$ cat src/rtl/fetch_unit.sv
// fetch_unit: instruction fetch engine with a small in-order instruction buffer.
//
// Issues one word read at a time on the instruction bus, buffers the returned
// words together with their addresses, and hands them to the core through a
// valid/ready interface. A core redirect flushes the buffer and restarts
// fetching at the new PC; a read that was already on the bus when the
// redirect arrived has its data dropped. A misaligned redirect target sets a
// sticky error that stops fetching until an aligned redirect or reset.
//
// Ports
//   clk, rst                      clock, synchronous active-high reset
//   ibus_ss, ibus_bstart          slave select, one-cycle transfer start
//   ibus_addr                     word-aligned read address
//   ibus_tsize, ibus_ttype        constant WORD / READ
//   ibus_rdata, ibus_bdone        read data, valid in the bdone cycle
//   redirect, redirect_pc         core-requested PC change
//   instr_valid, instr_ready      buffer head handshake
//   instr, instr_pc               buffer head word and its address
//   fetch_err                     sticky misaligned-redirect flag

package fetch_unit_pkg;
    typedef enum logic [1:0] {
        TSIZE_BYTE = 2'b00,
        TSIZE_HALF = 2'b01,
        TSIZE_WORD = 2'b10
    } tsize_e;

    typedef enum logic {
        TTYPE_READ  = 1'b0,
        TTYPE_WRITE = 1'b1
    } ttype_e;
endpackage

module fetch_unit
    import fetch_unit_pkg::*;
#(
    parameter logic [31:0] RESET_PC = 32'h0000_0000,
    parameter int unsigned DEPTH    = 2
) (
    input  logic        clk,
    input  logic        rst,
    output logic        ibus_ss,
    output logic        ibus_bstart,
    output logic [31:0] ibus_addr,
    output tsize_e      ibus_tsize,
    output ttype_e      ibus_ttype,
    input  logic [31:0] ibus_rdata,
    input  logic        ibus_bdone,
    input  logic        redirect,
    input  logic [31:0] redirect_pc,
    output logic        instr_valid,
    input  logic        instr_ready,
    output logic [31:0] instr,
    output logic [31:0] instr_pc,
    output logic        fetch_err
);

    localparam int unsigned PTR_W = (DEPTH > 1) ? $clog2(DEPTH) : 1;
    localparam int unsigned CNT_W = $clog2(DEPTH + 1);
    localparam logic [CNT_W:0] DEPTH_C = (CNT_W + 1)'(DEPTH);

    typedef enum logic [1:0] {S_IDLE, S_ISSUE, S_WAIT} state_e;

    state_e             state;
    logic [31:0]        fetch_pc;
    logic [31:0]        addr_q;
    logic               inflight;
    logic               discard;
    logic [CNT_W-1:0]   count;
    logic [CNT_W-1:0]   count_next;
    logic [PTR_W-1:0]   rd_ptr;
    logic [PTR_W-1:0]   wr_ptr;
    logic [31:0]        buf_pc   [DEPTH];
    logic [31:0]        buf_data [DEPTH];

    logic push;
    logic pop;
    logic room;
    logic space_next;
    logic err_next;

    always_comb begin
        pop        = (count != '0) && instr_ready && !redirect;
        // A response is kept only if no redirect is pending or coincident.
        push       = (state == S_WAIT) && ibus_bdone && !discard && !redirect;
        count_next = redirect ? '0 : count + CNT_W'(push) - CNT_W'(pop);
        room       = ((CNT_W + 1)'(count) + (CNT_W + 1)'(inflight)) < DEPTH_C;
        space_next = (CNT_W + 1)'(count_next) < DEPTH_C;
        err_next   = redirect ? (redirect_pc[1:0] != 2'b00) : fetch_err;
    end

    // Bus outputs decode the registered state; the address is frozen while
    // waiting so a redirect cannot disturb the transfer in progress.
    assign ibus_ss     = (state != S_IDLE);
    assign ibus_bstart = (state == S_ISSUE);
    assign ibus_addr   = (state == S_WAIT) ? addr_q : fetch_pc;
    assign ibus_tsize  = TSIZE_WORD;
    assign ibus_ttype  = TTYPE_READ;

    assign instr_valid = (count != '0);
    assign instr       = instr_valid ? buf_data[rd_ptr] : '0;
    assign instr_pc    = instr_valid ? buf_pc[rd_ptr]   : '0;

    always_ff @(posedge clk) begin
        if (rst) begin
            state     <= S_IDLE;
            fetch_pc  <= RESET_PC;
            addr_q    <= RESET_PC;
            inflight  <= 1'b0;
            discard   <= 1'b0;
            fetch_err <= 1'b0;
        end else begin
            fetch_err <= err_next;
            if (redirect) begin
                fetch_pc <= redirect_pc;
            end
            unique case (state)
                S_IDLE: begin
                    // A redirect empties the buffer, so space is guaranteed.
                    if ((redirect || room) && !err_next) begin
                        state <= S_ISSUE;
                    end
                end
                S_ISSUE: begin
                    addr_q   <= fetch_pc;
                    inflight <= 1'b1;
                    state    <= S_WAIT;
                    if (redirect) begin
                        discard <= 1'b1;
                    end
                end
                S_WAIT: begin
                    if (ibus_bdone) begin
                        inflight <= 1'b0;
                        discard  <= 1'b0;
                        if (!redirect && !discard) begin
                            fetch_pc <= fetch_pc + 32'd4;
                        end
                        state <= (space_next && !err_next) ? S_ISSUE : S_IDLE;
                    end else if (redirect) begin
                        discard <= 1'b1;
                    end
                end
                default: state <= S_IDLE;
            endcase
        end
    end

    always_ff @(posedge clk) begin
        if (rst || redirect) begin
            rd_ptr <= '0;
            wr_ptr <= '0;
            count  <= '0;
        end else begin
            if (push) begin
                buf_pc[wr_ptr]   <= addr_q;
                buf_data[wr_ptr] <= ibus_rdata;
                wr_ptr           <= wr_ptr + PTR_W'(1);
            end
            if (pop) begin
                rd_ptr <= rd_ptr + PTR_W'(1);
            end
            count <= count_next;
        end
    end

endmodule

$ cat config.mk
export PLATFORM = ihp-sg13g2
export DESIGN_NAME = fetch_unit
export DESIGN_NICKNAME = d
export VERILOG_FILES = /design/src/rtl/fetch_unit.sv
export SDC_FILE = /design/constraint.sdc
export NUM_CORES = 1
export LEC_CHECK = 0
export ABC_AREA = 1
export BUFFER_PORTS_ARGS = -buffer_cell sg13g2_buf_1
export CORE_MARGIN = 35
export CORE_UTILIZATION = 60
export CTS_BUF_LIST = sg13g2_buf_2 sg13g2_buf_4 sg13g2_buf_8
export DETAILED_ROUTE_END_ITERATION = 12
export MAX_ROUTING_LAYER = Metal4
export PLACE_DENSITY = 0.9
export SLEW_MARGIN = 15
export SYNTH_ARGS = -nofsm -noshare
export SYNTH_HDL_FRONTEND = slang
export SYNTH_SLANG_ARGS = --single-unit
$ cat constraint.sdc
create_clock -name clk -period 7.06 [get_ports clk]
set_input_delay 0.706 -clock clk [delete_from_list [all_inputs] [get_ports clk]]
set_output_delay 0.706 -clock clk [all_outputs]
set_load 0.03 [all_outputs]
==> run metrics, run 1 <==
status completed; hold buffer count at cts 0; Metal2 wire length ~19 mm; routed len/inst 23.7 µm; most frequent cells in the layout o21ai_1 (283), buf_1 (278), tiehi (203); First-pass DRT Iterations 4; DRT iter0 DRCs between 400 and 500; first-pass GRT wire length ~58 mm; I/O pin total roughly 170; IO Port Bufs roughly 170; Placer Congestion 0.697; clock sinks between 200 and 250; Synth Register Bits 202; CTS root buf buf_8; fin crit share 43.3%; Reg-to-Reg Start fetch_pc[3]; XOR/XNOR Fraction of Synth Area less than 1%; # fillers 1290; Slew @ Worst Pin a little over 0.3 ns; crit-path max cell delay about 0.31 ns; crit path launch type flop; PD cells 116 mW/mm²; Well Taps 0; Metal3 routed WL about 18 mm; leakage 550 nW; Compound-Gate Fraction of Synth Area a little under a quarter; antenna cells 0; final setup vio count 0; Seq/Total Area, Yosys 55.9%; HP Start buf_pc[1][13]; CTS Buf Count 31; Hold Crit Depth 2; Final min period between 3 and 4 ns; gr usage total 11.5%; Critical Path, Cell by Cell nand3_1 -> nor3_2 -> nand4_1 -> nor3_2 -> nand4_1 -> nor3_2 -> nand4_1 -> nor3_2 -> nand4_1 -> nor3_2 -> inv_1 -> o21ai_1 -> nand3_1 -> a21oi_1; Die H approximately 240 µm; Core ar. approximately 0.029 mm²; DP HPWL 30.8 mm; Simple-Gate Fraction of Synth Area around an eighth; # Post-CTS Setup Buffers 0; Crit Path Max Fanout 6; CP dominant cell by count nor3_2; Slowest-stage cell, CP nand4_1; Mapped Avg Cell Area about 15 µm²; distinct cell type count after synthesis 24; Via Count about 8800; RSZ-0062 raised after global routing false; slew margin rel. between 80% and 90%; die width 242 µm; total gr overflow 0; max-fanout violation count 0; htree depth 2; Post-Synthesis Cells between 1000 and 1500; Remaining DRCs 0; DIE AREA about 0.058 mm²; worst min-delay path class reg -> reg; Yosys warning count 1; Layout Nets around 1700; Setup WS post-layout 4.00 ns; Crit Path Class reg -> reg; Metal4 wire length around 1.1 mm; most common cell after layout, fill and taps aside o21ai_1; Max Cap Viol 0; Reg clk slew, reported paths 0.03 ns; Fmax between 0.3 and 0.4 GHz; synthesized cell area around 0.018 mm²; maximum VDD drop roughly 1300 µV; worst-skew pair later-pin latency 0.26 ns; vias per cell ~5.5; Initial Utilization around 62%; Routed WL 38.0 mm; DRT antenna net count 0; setup TNS 0 ns; required time of the critical path 7.19 ns; largest family of logic cells by synthesized area compound AO/OA/AOI/OAI gates; Area Growth Syn to Fin 20.6%; vias in the first global route 8862; clock skew just over 0.007 ns; CTS tree done; reg2reg setup slack 4.00 ns; mux cell area share after synthesis 0%; CP arrival about 3.2 ns; Hold Path End buf_pc[1][13]; # resized after CTS 0; clk buf depth 3; crit path capture type flop; R2R depth 14; Reg2Reg Capture Point fetch_pc[30]; pin count of the biggest net entering global routing 9; Final Hold Viols 0; share of cells above drive strength 1 2.43%; antenna violations before repair 0; num rows 44; final count of pins violating max slew 0; post-placement setup slack 4.09 ns
-- layer usage --
metal | vias up | global-route usage [%] | part of all wire (%)
Metal5 | - | - | 0
Metal1 | 4671 | - | -
Metal4 | 0 | 0.147 | 2.9
Metal3 | 192 | 13.8 | 47
Metal2 | 3967 | 19.8 | 50
-- kinds of logic after synthesis --
| family | count (synthesis) |
|---|---|
| DFF | 202 |
| buffers and inverters | 267 |
| other | 2 |
| AOI/OAI and AO/OA | 433 |
| and+or+nand+nor | 264 |
| xor gates and xnor gates | 9 |
-- layout make-up --
class | instances | area [µm²] | area share [%]
sequential | 202 | 9900 | 46.3
multi-input combinational | 706 | 6190 | 28.9
timing repair buffer | 278 | 2020 | 9.44
tie | 205 | 1490 | 6.96
inverter | 181 | 985 | 4.61
clock buffer | 33 | 778 | 3.64
clock inverter | 1 | 18.1 | 0.0849
-- stage by stage --
step                util (%)  hold WS (ns)  power (mW)  area (µm²)  cells
floorplan                  -         0.268        1.81       19200   1380
global placement        72.2         0.277        1.86       20600   1572
detailed placement      72.2         0.282        1.87       20600   1572
CTS                     75.0         0.292        2.49       21400   1606
global route            75.0         0.302        2.55       21400   1606
finish                  75.0         0.289        2.48       21400   1606
-- power by group --
group | switching (mW) | internal, mW
Clock | 0.277 | 0.347
Combinational | 0.109 | 0.0491
Sequential | 0.0359 | 1.66
Total | 0.422 | 2.06
-- state kept, by name, indices dropped and copies added, names as in the netlist, named ones only --
register / cells
buf_data: 64
buf_pc: 64
fetch_err: 1
wr_ptr: 1
fetch_pc: 32
count: 2
rd_ptr: 1
inflight: 1
addr_q: 32
discard: 1
state: 2
-- critical path, delay by kind of cell, from the launching register on --
family / cells / cell delay, ns
AND/OR/NAND/NOR: 11 / 2.42
flip-flops: 1 / 0.23
AO/OA/AOI/OAI: 2 / 0.19
buffers and inverters: 1 / 0.08
-- Yosys cell counts, drive strengths merged --
library cell,count,share of area (%)
tiehi,1,0.041
nand3b,1,0.072
inv,181,5.6
nor2b,2,0.10
nand3,28,1.4
dfrbpq,202,56
nand2,192,7.9
o21ai,283,14
and2,1,0.051
xor2,1,0.082
nor3,6,0.51
nor2,18,0.74
a21o,1,0.072
a21oi,119,6.1
nand4,6,0.37
tielo,1,0.041
nand2b,9,0.46
or2,1,0.051
a221oi,1,0.082
a22oi,29,1.8
xnor2,8,0.66
buf,86,3.6
-- how the worst max path moves through the flow --
stage                            from  slack (ns)      endpoint
after floorplan           fetch_pc[3]        4.67  fetch_pc[30]
after global placement    fetch_pc[3]        4.28  fetch_pc[30]
after detailed placement  fetch_pc[3]        4.09  fetch_pc[30]
after CTS                 fetch_pc[3]        4.05  fetch_pc[30]
after global routing      fetch_pc[3]        3.72  fetch_pc[30]
final                     fetch_pc[3]        4.00  fetch_pc[30]
Note: power is estimated with default switching activity, not from simulation.
==> inputs of run 2 (changes only) <==
--- a/config.mk
+++ b/config.mk
@@ -8,11 +8,11 @@
 export ABC_AREA = 1
 export BUFFER_PORTS_ARGS = -buffer_cell sg13g2_buf_1
 export CORE_MARGIN = 35
-export CORE_UTILIZATION = 60
+export CORE_UTILIZATION = 58
 export CTS_BUF_LIST = sg13g2_buf_2 sg13g2_buf_4 sg13g2_buf_8
 export DETAILED_ROUTE_END_ITERATION = 12
 export MAX_ROUTING_LAYER = Metal4
-export PLACE_DENSITY = 0.9
+export PLACE_DENSITY = 0.88
 export SLEW_MARGIN = 15
 export SYNTH_ARGS = -nofsm -noshare
 export SYNTH_HDL_FRONTEND = slang
==> constraint.sdc (replaced) <==
create_clock -name clk -period 3.1 [get_ports clk]
set_input_delay 0.31 -clock clk [delete_from_list [all_inputs] [get_ports clk]]
set_output_delay 0.31 -clock clk [all_outputs]
set_load 0.03 [all_outputs]
==> run 2 against run 1 <==
  * Worst setup slack lost 3.8 ns
  * Cell count grew 0.56%
  * Global-route usage shrank 0.27 points
  * Largest power group unchanged
  * Non-clock buffer count grew 9
  * First-iteration DRC count grew 22%
  * Sequential power grew 130%
==> run metrics, run 2 (synthesis results as in run 1) <==
status completed; pin count of the biggest net entering global routing 9 (unchanged); # resized after CTS 0 (unchanged); Well Taps 0 (unchanged); required time of the critical path 3.24 ns (-3.95 ns); critical path's top delay family simple AND/OR/NAND/NOR gates; I/O pin total 172 (unchanged); RSZ-0062 raised after global routing false; CTS tree done; Placer Congestion 0.702 (+0.67%); antenna cells 0 (unchanged); maximum VDD drop 3200 µV (+150%); worst-skew pair later-pin latency 0.27 ns (about the same); fin crit share 91.9% (+49 points); hold buffer count at cts 0 (unchanged); Switching Power 0.964 mW (+130%); Setup WS post-layout 0.250 ns (-3.75 ns); Slew @ Worst Pin 0.340 ns (+0.0370 ns); worst min-delay path class in -> reg; Critical Path, Cell by Cell nand3_1 -> nor3_2 -> nand4_1 -> nor3_2 -> nand4_1 -> buf_2 -> nor3_2 -> nand4_1 -> nor3_2 -> nand4_1 -> nor3_2 -> nand3_1 -> nand2_1 -> nand3_1 -> a21oi_1; clock sinks 202 (unchanged); Post-Place Cells 1577 (+0.32%); DRT antenna net count 0 (unchanged); DRT iter0 DRCs 531 (+22%); max-fanout violation count 0 (unchanged); clock skew 0.0152 ns (+0.00806 ns); vias in the first global route 8672 (-2.1%); CP arrival 2.99 ns (-0.20 ns); # fillers 1402 (+8.7%); vias per cell 5.40 (-1.8%); Final Hold Viols 0 (unchanged); CTS root buf buf_8; Max Cap Viol 0 (unchanged); leakage 613 nW (+11%); most common cell after layout, fill and taps aside buf_1; Die H 245 µm (+1.2%); clk buf depth 3 (unchanged); P_int 4.69 mW (+130%); Via Count 8724 (-1.2%); Clock power frac 25.3% (+0.2 points); Layout Nets 1683 (+0.54%); WP buf/inv 1 (unchanged); gr usage total 11.2% (-0.27 points); # Post-CTS Setup Buffers 0 (unchanged); routed len/inst 23.5 µm (-0.83%); Area Growth Syn to Fin 21.0%; htree depth 2 (unchanged); final count of pins violating max slew 0 (unchanged); Crit Path Class reg -> reg; Routed WL 37.9 mm (-0.28%); die width 245 µm (+1.2%); post-placement setup slack 0.211 ns (-3.88 ns); crit-path max cell delay 0.27 ns (-0.04 ns); Crit Path Max Fanout 6 (unchanged); Comb power frac 6.4% (about the same); Top Registers buf_data x64, buf_pc x64; PD cells 264 mW/mm² (+130%); Fmax 0.351 GHz (+7.3%); sequential power share 68.4% (about the same); final setup vio count 0 (unchanged); Switching Share 17.0% (+0.036 points); crit path launch type flop; Initial Utilization 59.8% (-2.4 points); Reg clk slew, reported paths 0.03 ns (about the same); First-pass DRT Iterations 5 (+1); Finished Layout Cells 1615 (+0.56%); first-pass GRT wire length 57.1 mm (-1.6%); CP dominant cell by count nor3_2; Slowest-stage cell, CP nand4_1; total gr overflow 0 (unchanged); fin util 72.3% (-2.7 points); IO Port Bufs 168 (unchanged); slew margin rel. 86.5% (-1.5 points); Core ar. 0.0296 mm² (+4.0%); setup TNS 0 ns (unchanged); num rows 45 (+2.3%); Remaining DRCs 0 (unchanged); crit path capture type flop; Final min period 2.85 ns (-0.208 ns); share of cells above drive strength 1 2.48% (+0.048 points); DIE AREA 0.0599 mm² (+2.4%); antenna violations before repair 0 (unchanged); DP HPWL 30.9 mm (+0.30%); CTS Buf Count 31 (unchanged); most frequent cells in the layout buf_1 (286), o21ai_1 (283), tiehi (203)
[run 2: cell types whose count changed in the layout (fill, tap and decap cells not counted)]
cell   before  now
buf_2       0    1
buf_1     278  286
[run 2: routing by layer]
metal	track usage, %	routed length [µm]
Metal2	19.1	19000
Metal3	13.7	17900
Metal4	0.160	973
Metal5	-	0
[run 2: stage by stage]
stage / hold slack, ns / power, mW / instance area [µm²]
after floorplan: 0.268 / 4.12 / 19200
after global placement: 0.277 / 4.23 / 20600
after detailed placement: 0.281 / 4.25 / 20600
after CTS: 0.206 / 5.66 / 21400
after global routing: 0.206 / 5.82 / 21400
final: 0.222 / 5.65 / 21400
[run 2: final timing paths]
kind             startpoint            end  slack, ns  cells past startpoint
max reg2reg     fetch_pc[3]   fetch_pc[31]       0.25                     15
min reg2reg   buf_pc[1][29]  buf_pc[1][29]       0.29                      2
max             fetch_pc[3]   fetch_pc[31]       0.25                     15
min          redirect_pc[1]    fetch_pc[1]       0.22                      3
[run 2: worst register-to-register path: stages (launching register included)]
cell      delay [ns]
dfrbpq_1        0.23
nand3_1         0.20
nor3_2          0.20
nand4_1         0.25
nor3_2          0.17
nand4_1         0.16
buf_2           0.12
nor3_2          0.11
nand4_1         0.26
nor3_2          0.18
nand4_1         0.27
nor3_2          0.21
nand3_1         0.15
nand2_1         0.07
nand3_1         0.07
a21oi_1         0.08
[run 2: final cells by class]
class,instances,area [µm²],share of cell area (%)
tie,205,1490,6.94
multi-input combinational,706,6190,28.9
clock inverter,1,18.1,0.0846
timing repair buffer,287,2080,9.73
inverter,181,985,4.60
clock buffer,33,778,3.63
sequential,202,9900,46.2
[run 2: power groups by stage]
stage | clock (mW) | sequential (mW) | combinational [mW]
5_1_grt | 1.54 | 3.88 | 0.406
2_1_floorplan | 0 | 3.88 | 0.247
4_1_cts | 1.44 | 3.87 | 0.354
6_report | 1.43 | 3.87 | 0.359
3_5_place_dp | 0 | 3.90 | 0.350
3_3_place_gp | 0 | 3.89 | 0.338
==> inputs of run 3 (changes only) <==
--- a/config.mk
+++ b/config.mk
@@ -7,12 +7,15 @@
 export LEC_CHECK = 0
 export ABC_AREA = 1
 export BUFFER_PORTS_ARGS = -buffer_cell sg13g2_buf_1
+export CORE_ASPECT_RATIO = 2
 export CORE_MARGIN = 35
 export CORE_UTILIZATION = 58
 export CTS_BUF_LIST = sg13g2_buf_2 sg13g2_buf_4 sg13g2_buf_8
+export CTS_CLUSTER_DIAMETER = 40
 export DETAILED_ROUTE_END_ITERATION = 12
 export MAX_ROUTING_LAYER = Metal4
 export PLACE_DENSITY = 0.88
+export RECOVER_POWER = 100
 export SLEW_MARGIN = 15
 export SYNTH_ARGS = -nofsm -noshare
 export SYNTH_HDL_FRONTEND = slang
==> run 3 against run 2 <==
  * Sequential share of layout area down 0.56 points
  * Sequential power about the same
  * Clock-buffer cell count up 8
  * Cell count up 1.1%
  * Utilization up 0.39 points
  * Worst setup slack worse by 0.036 ns
  * Largest cell class unchanged
  * Total power up 5.0%
  * Highest routed layer unchanged
  * Clock power up 20%
  * Design area up 1.2%
==> run metrics, run 3 (synthesis results as in run 1) <==
most common cell after layout, fill and taps aside buf_1; P_int 4.90 mW (+4.5%); Slew @ Worst Pin 0.348 ns (+0.00851 ns); Remaining DRCs 0 (unchanged); Via Count 8877 (+1.8%); critical path's top delay family simple AND/OR/NAND/NOR gates; htree depth 3 (+1); worst-skew pair later-pin latency 0.27 ns (about the same); Switching Share 17.4% (+0.36 points); fin crit share 93.1% (+1.2 points); clk buf depth 3 (unchanged); maximum VDD drop 5810 µV (+81%); fin util 72.7% (+0.39 points); crit-path max cell delay 0.29 ns (+0.02 ns); CP dominant cell by count nor3_2; die width 194 µm (-21%); PD cells 273 mW/mm² (+3.7%); Area after DPL 0.0206 mm² (about the same); Switching Power 1.03 mW (+7.2%); Setup crit start fetch_pc[3]; IO Port Bufs 168 (unchanged); Initial Utilization 59.4% (-0.41 points); gr usage total 10.9% (-0.29 points); total gr overflow 0 (unchanged); slew margin rel. 86.1% (-0.34 points); pin count of the biggest net entering global routing 9 (unchanged); Comb power frac 5.9% (-0.5 points); Well Taps 0 (unchanged); leakage 610 nW (-0.40%); DRT antenna net count 0 (unchanged); final setup vio count 0 (unchanged); vias in the first global route 8617 (-0.63%); WP buf/inv 2 (+1); Final Hold Viols 0 (unchanged); Max Cap Viol 0 (unchanged); final count of pins violating max slew 0 (unchanged); Reg clk slew, reported paths 0.03 ns (about the same); antenna cells 0 (unchanged); antenna violations before repair 0 (unchanged); Tot Pwr 5.93 mW (+5.0%); Fmax 0.346 GHz (-1.3%); I/O pin total 172 (unchanged); Reg2Reg Capture Point fetch_pc[30]; First-pass DRT Iterations 5 (unchanged); DIE AREA 0.0614 mm² (+2.5%); crit path launch type flop; CTS root buf buf_8; Core ar. 0.0298 mm² (+0.69%); Metal4 wire length 1.53 mm (+57%); R2R depth 15 (unchanged); Reg-to-Reg Start fetch_pc[3]; Hold Path End buf_data[1][27]; worst min-delay path class in -> reg; Worst path depth 15 (unchanged); most frequent cells in the layout buf_1 (285), o21ai_1 (283), tiehi (203); Crit Path Max Fanout 6 (unchanged); routed len/inst 22.8 µm (-2.8%); Routed WL 37.2 mm (-1.7%); DP HPWL 29.8 mm (-3.5%); DRT iter0 DRCs 591 (+11%); CTS tree done; Top Registers buf_data x64, buf_pc x64; crit path capture type flop; max-fanout violation count 0 (unchanged); HP Start ibus_rdata[27]; Critical Path, Cell by Cell nand3_1 -> nor3_2 -> nand4_1 -> buf_2 -> nor3_2 -> nand4_1 -> nor3_2 -> nand4_1 -> nor3_2 -> nand4_1 -> nor3_2 -> inv_1 -> o21ai_1 -> nand3_1 -> a21oi_1; required time of the critical path 3.24 ns (about the same); Metal3 routed WL 16.2 mm (-9.6%); Layout Nets 1689 (+0.36%); clock skew 0.00845 ns (-0.00679 ns); Placer Congestion 0.675 (-3.9%); vias per cell 5.44 (+0.69%); Hold Crit Depth 3 (unchanged); CP arrival 3.03 ns (+0.04 ns); Die H 317 µm (+30%); final instance area 0.0217 mm² (+1.2%); Slowest-stage cell, CP nand4_1; Clock power frac 28.9% (+3.6 points); reg2reg setup slack 0.21 ns (-0.04 ns); clock sinks 202 (unchanged); # resized after CTS 0 (unchanged); status completed; share of cells above drive strength 1 3.31% (+0.83 points); Metal2 wire length 19.5 mm (+2.7%); Crit Path Class reg -> reg; first-pass GRT wire length 57.6 mm (+0.77%); CTS Buf Count 38 (+23%); Final min period 2.89 ns (+0.0362 ns); Area Growth Syn to Fin 22.5%; sequential power share 65.1% (-3.3 points); num rows 64 (+42%)
[run 3: final cells by class]
| type | count | area [µm²] |
|---|---|---|
| fillers | 1400 | 8140 |
| inverters | 181 | 985 |
| tie cells | 205 | 1490 |
| clock buffers | 41 | 967 |
| multi-input cells | 706 | 6190 |
| clock inverters | 11 | 102 |
| flip-flops and latches | 202 | 9900 |
| repair buffers | 286 | 2080 |
[run 3: how the worst max path moves through the flow]
stage | slack, ns | to
after floorplan | 0.71 | fetch_pc[30]
after global placement | 0.44 | fetch_pc[30]
after detailed placement | 0.28 | fetch_pc[31]
after CTS | 0.23 | fetch_pc[30]
after global routing | -0.004 | fetch_pc[30]
final | 0.21 | fetch_pc[30]
[run 3: power groups by stage]
stage	Clock, mW	Sequential, mW	Combinational [mW]
finish	1.72	3.87	0.353
global route	1.84	3.88	0.401
detailed placement	0	3.90	0.343
floorplan	0	3.88	0.247
global placement	0	3.89	0.330
CTS	1.73	3.87	0.348
[run 3: repair_timing]
| item | CTS | global route |
|---|---|---|
| setup endpoints to repair | 0 | 5 |
| setup buffers | 0 | 2 |
| hold buffers | 0 | 0 |
[run 3: metrics by stage]
stage	setup TNS, ns	hold slack (ns)	setup WS [ns]	cells
CTS	0	0.208	0.228	1630
detailed placement	0	0.281	0.285	1578
global placement	0	0.277	0.440	1578
finish	0	0.231	0.213	1632
global route	-0.00731	0.207	-0.00402	1632
floorplan	0	0.268	0.708	1380
[run 3: worst reg2reg max path, stage delays in order, from the launching register on]
cell and delay (ns):
dfrbpq_1 0.22, nand3_1 0.20, nor3_2 0.20, nand4_1 0.18, buf_2 0.13, nor3_2 0.13, nand4_1 0.24, nor3_2 0.18
nand4_1 0.21, nor3_2 0.17, nand4_1 0.29, nor3_2 0.22, inv_1 0.10, o21ai_1 0.12, nand3_1 0.09, a21oi_1 0.07
[run 3: routing by layer]
metal	part of all wire [%]	global-route usage, %
Metal5	0	-
Metal4	4.1	0.0906
Metal3	44	12.2
Metal2	52	20.2
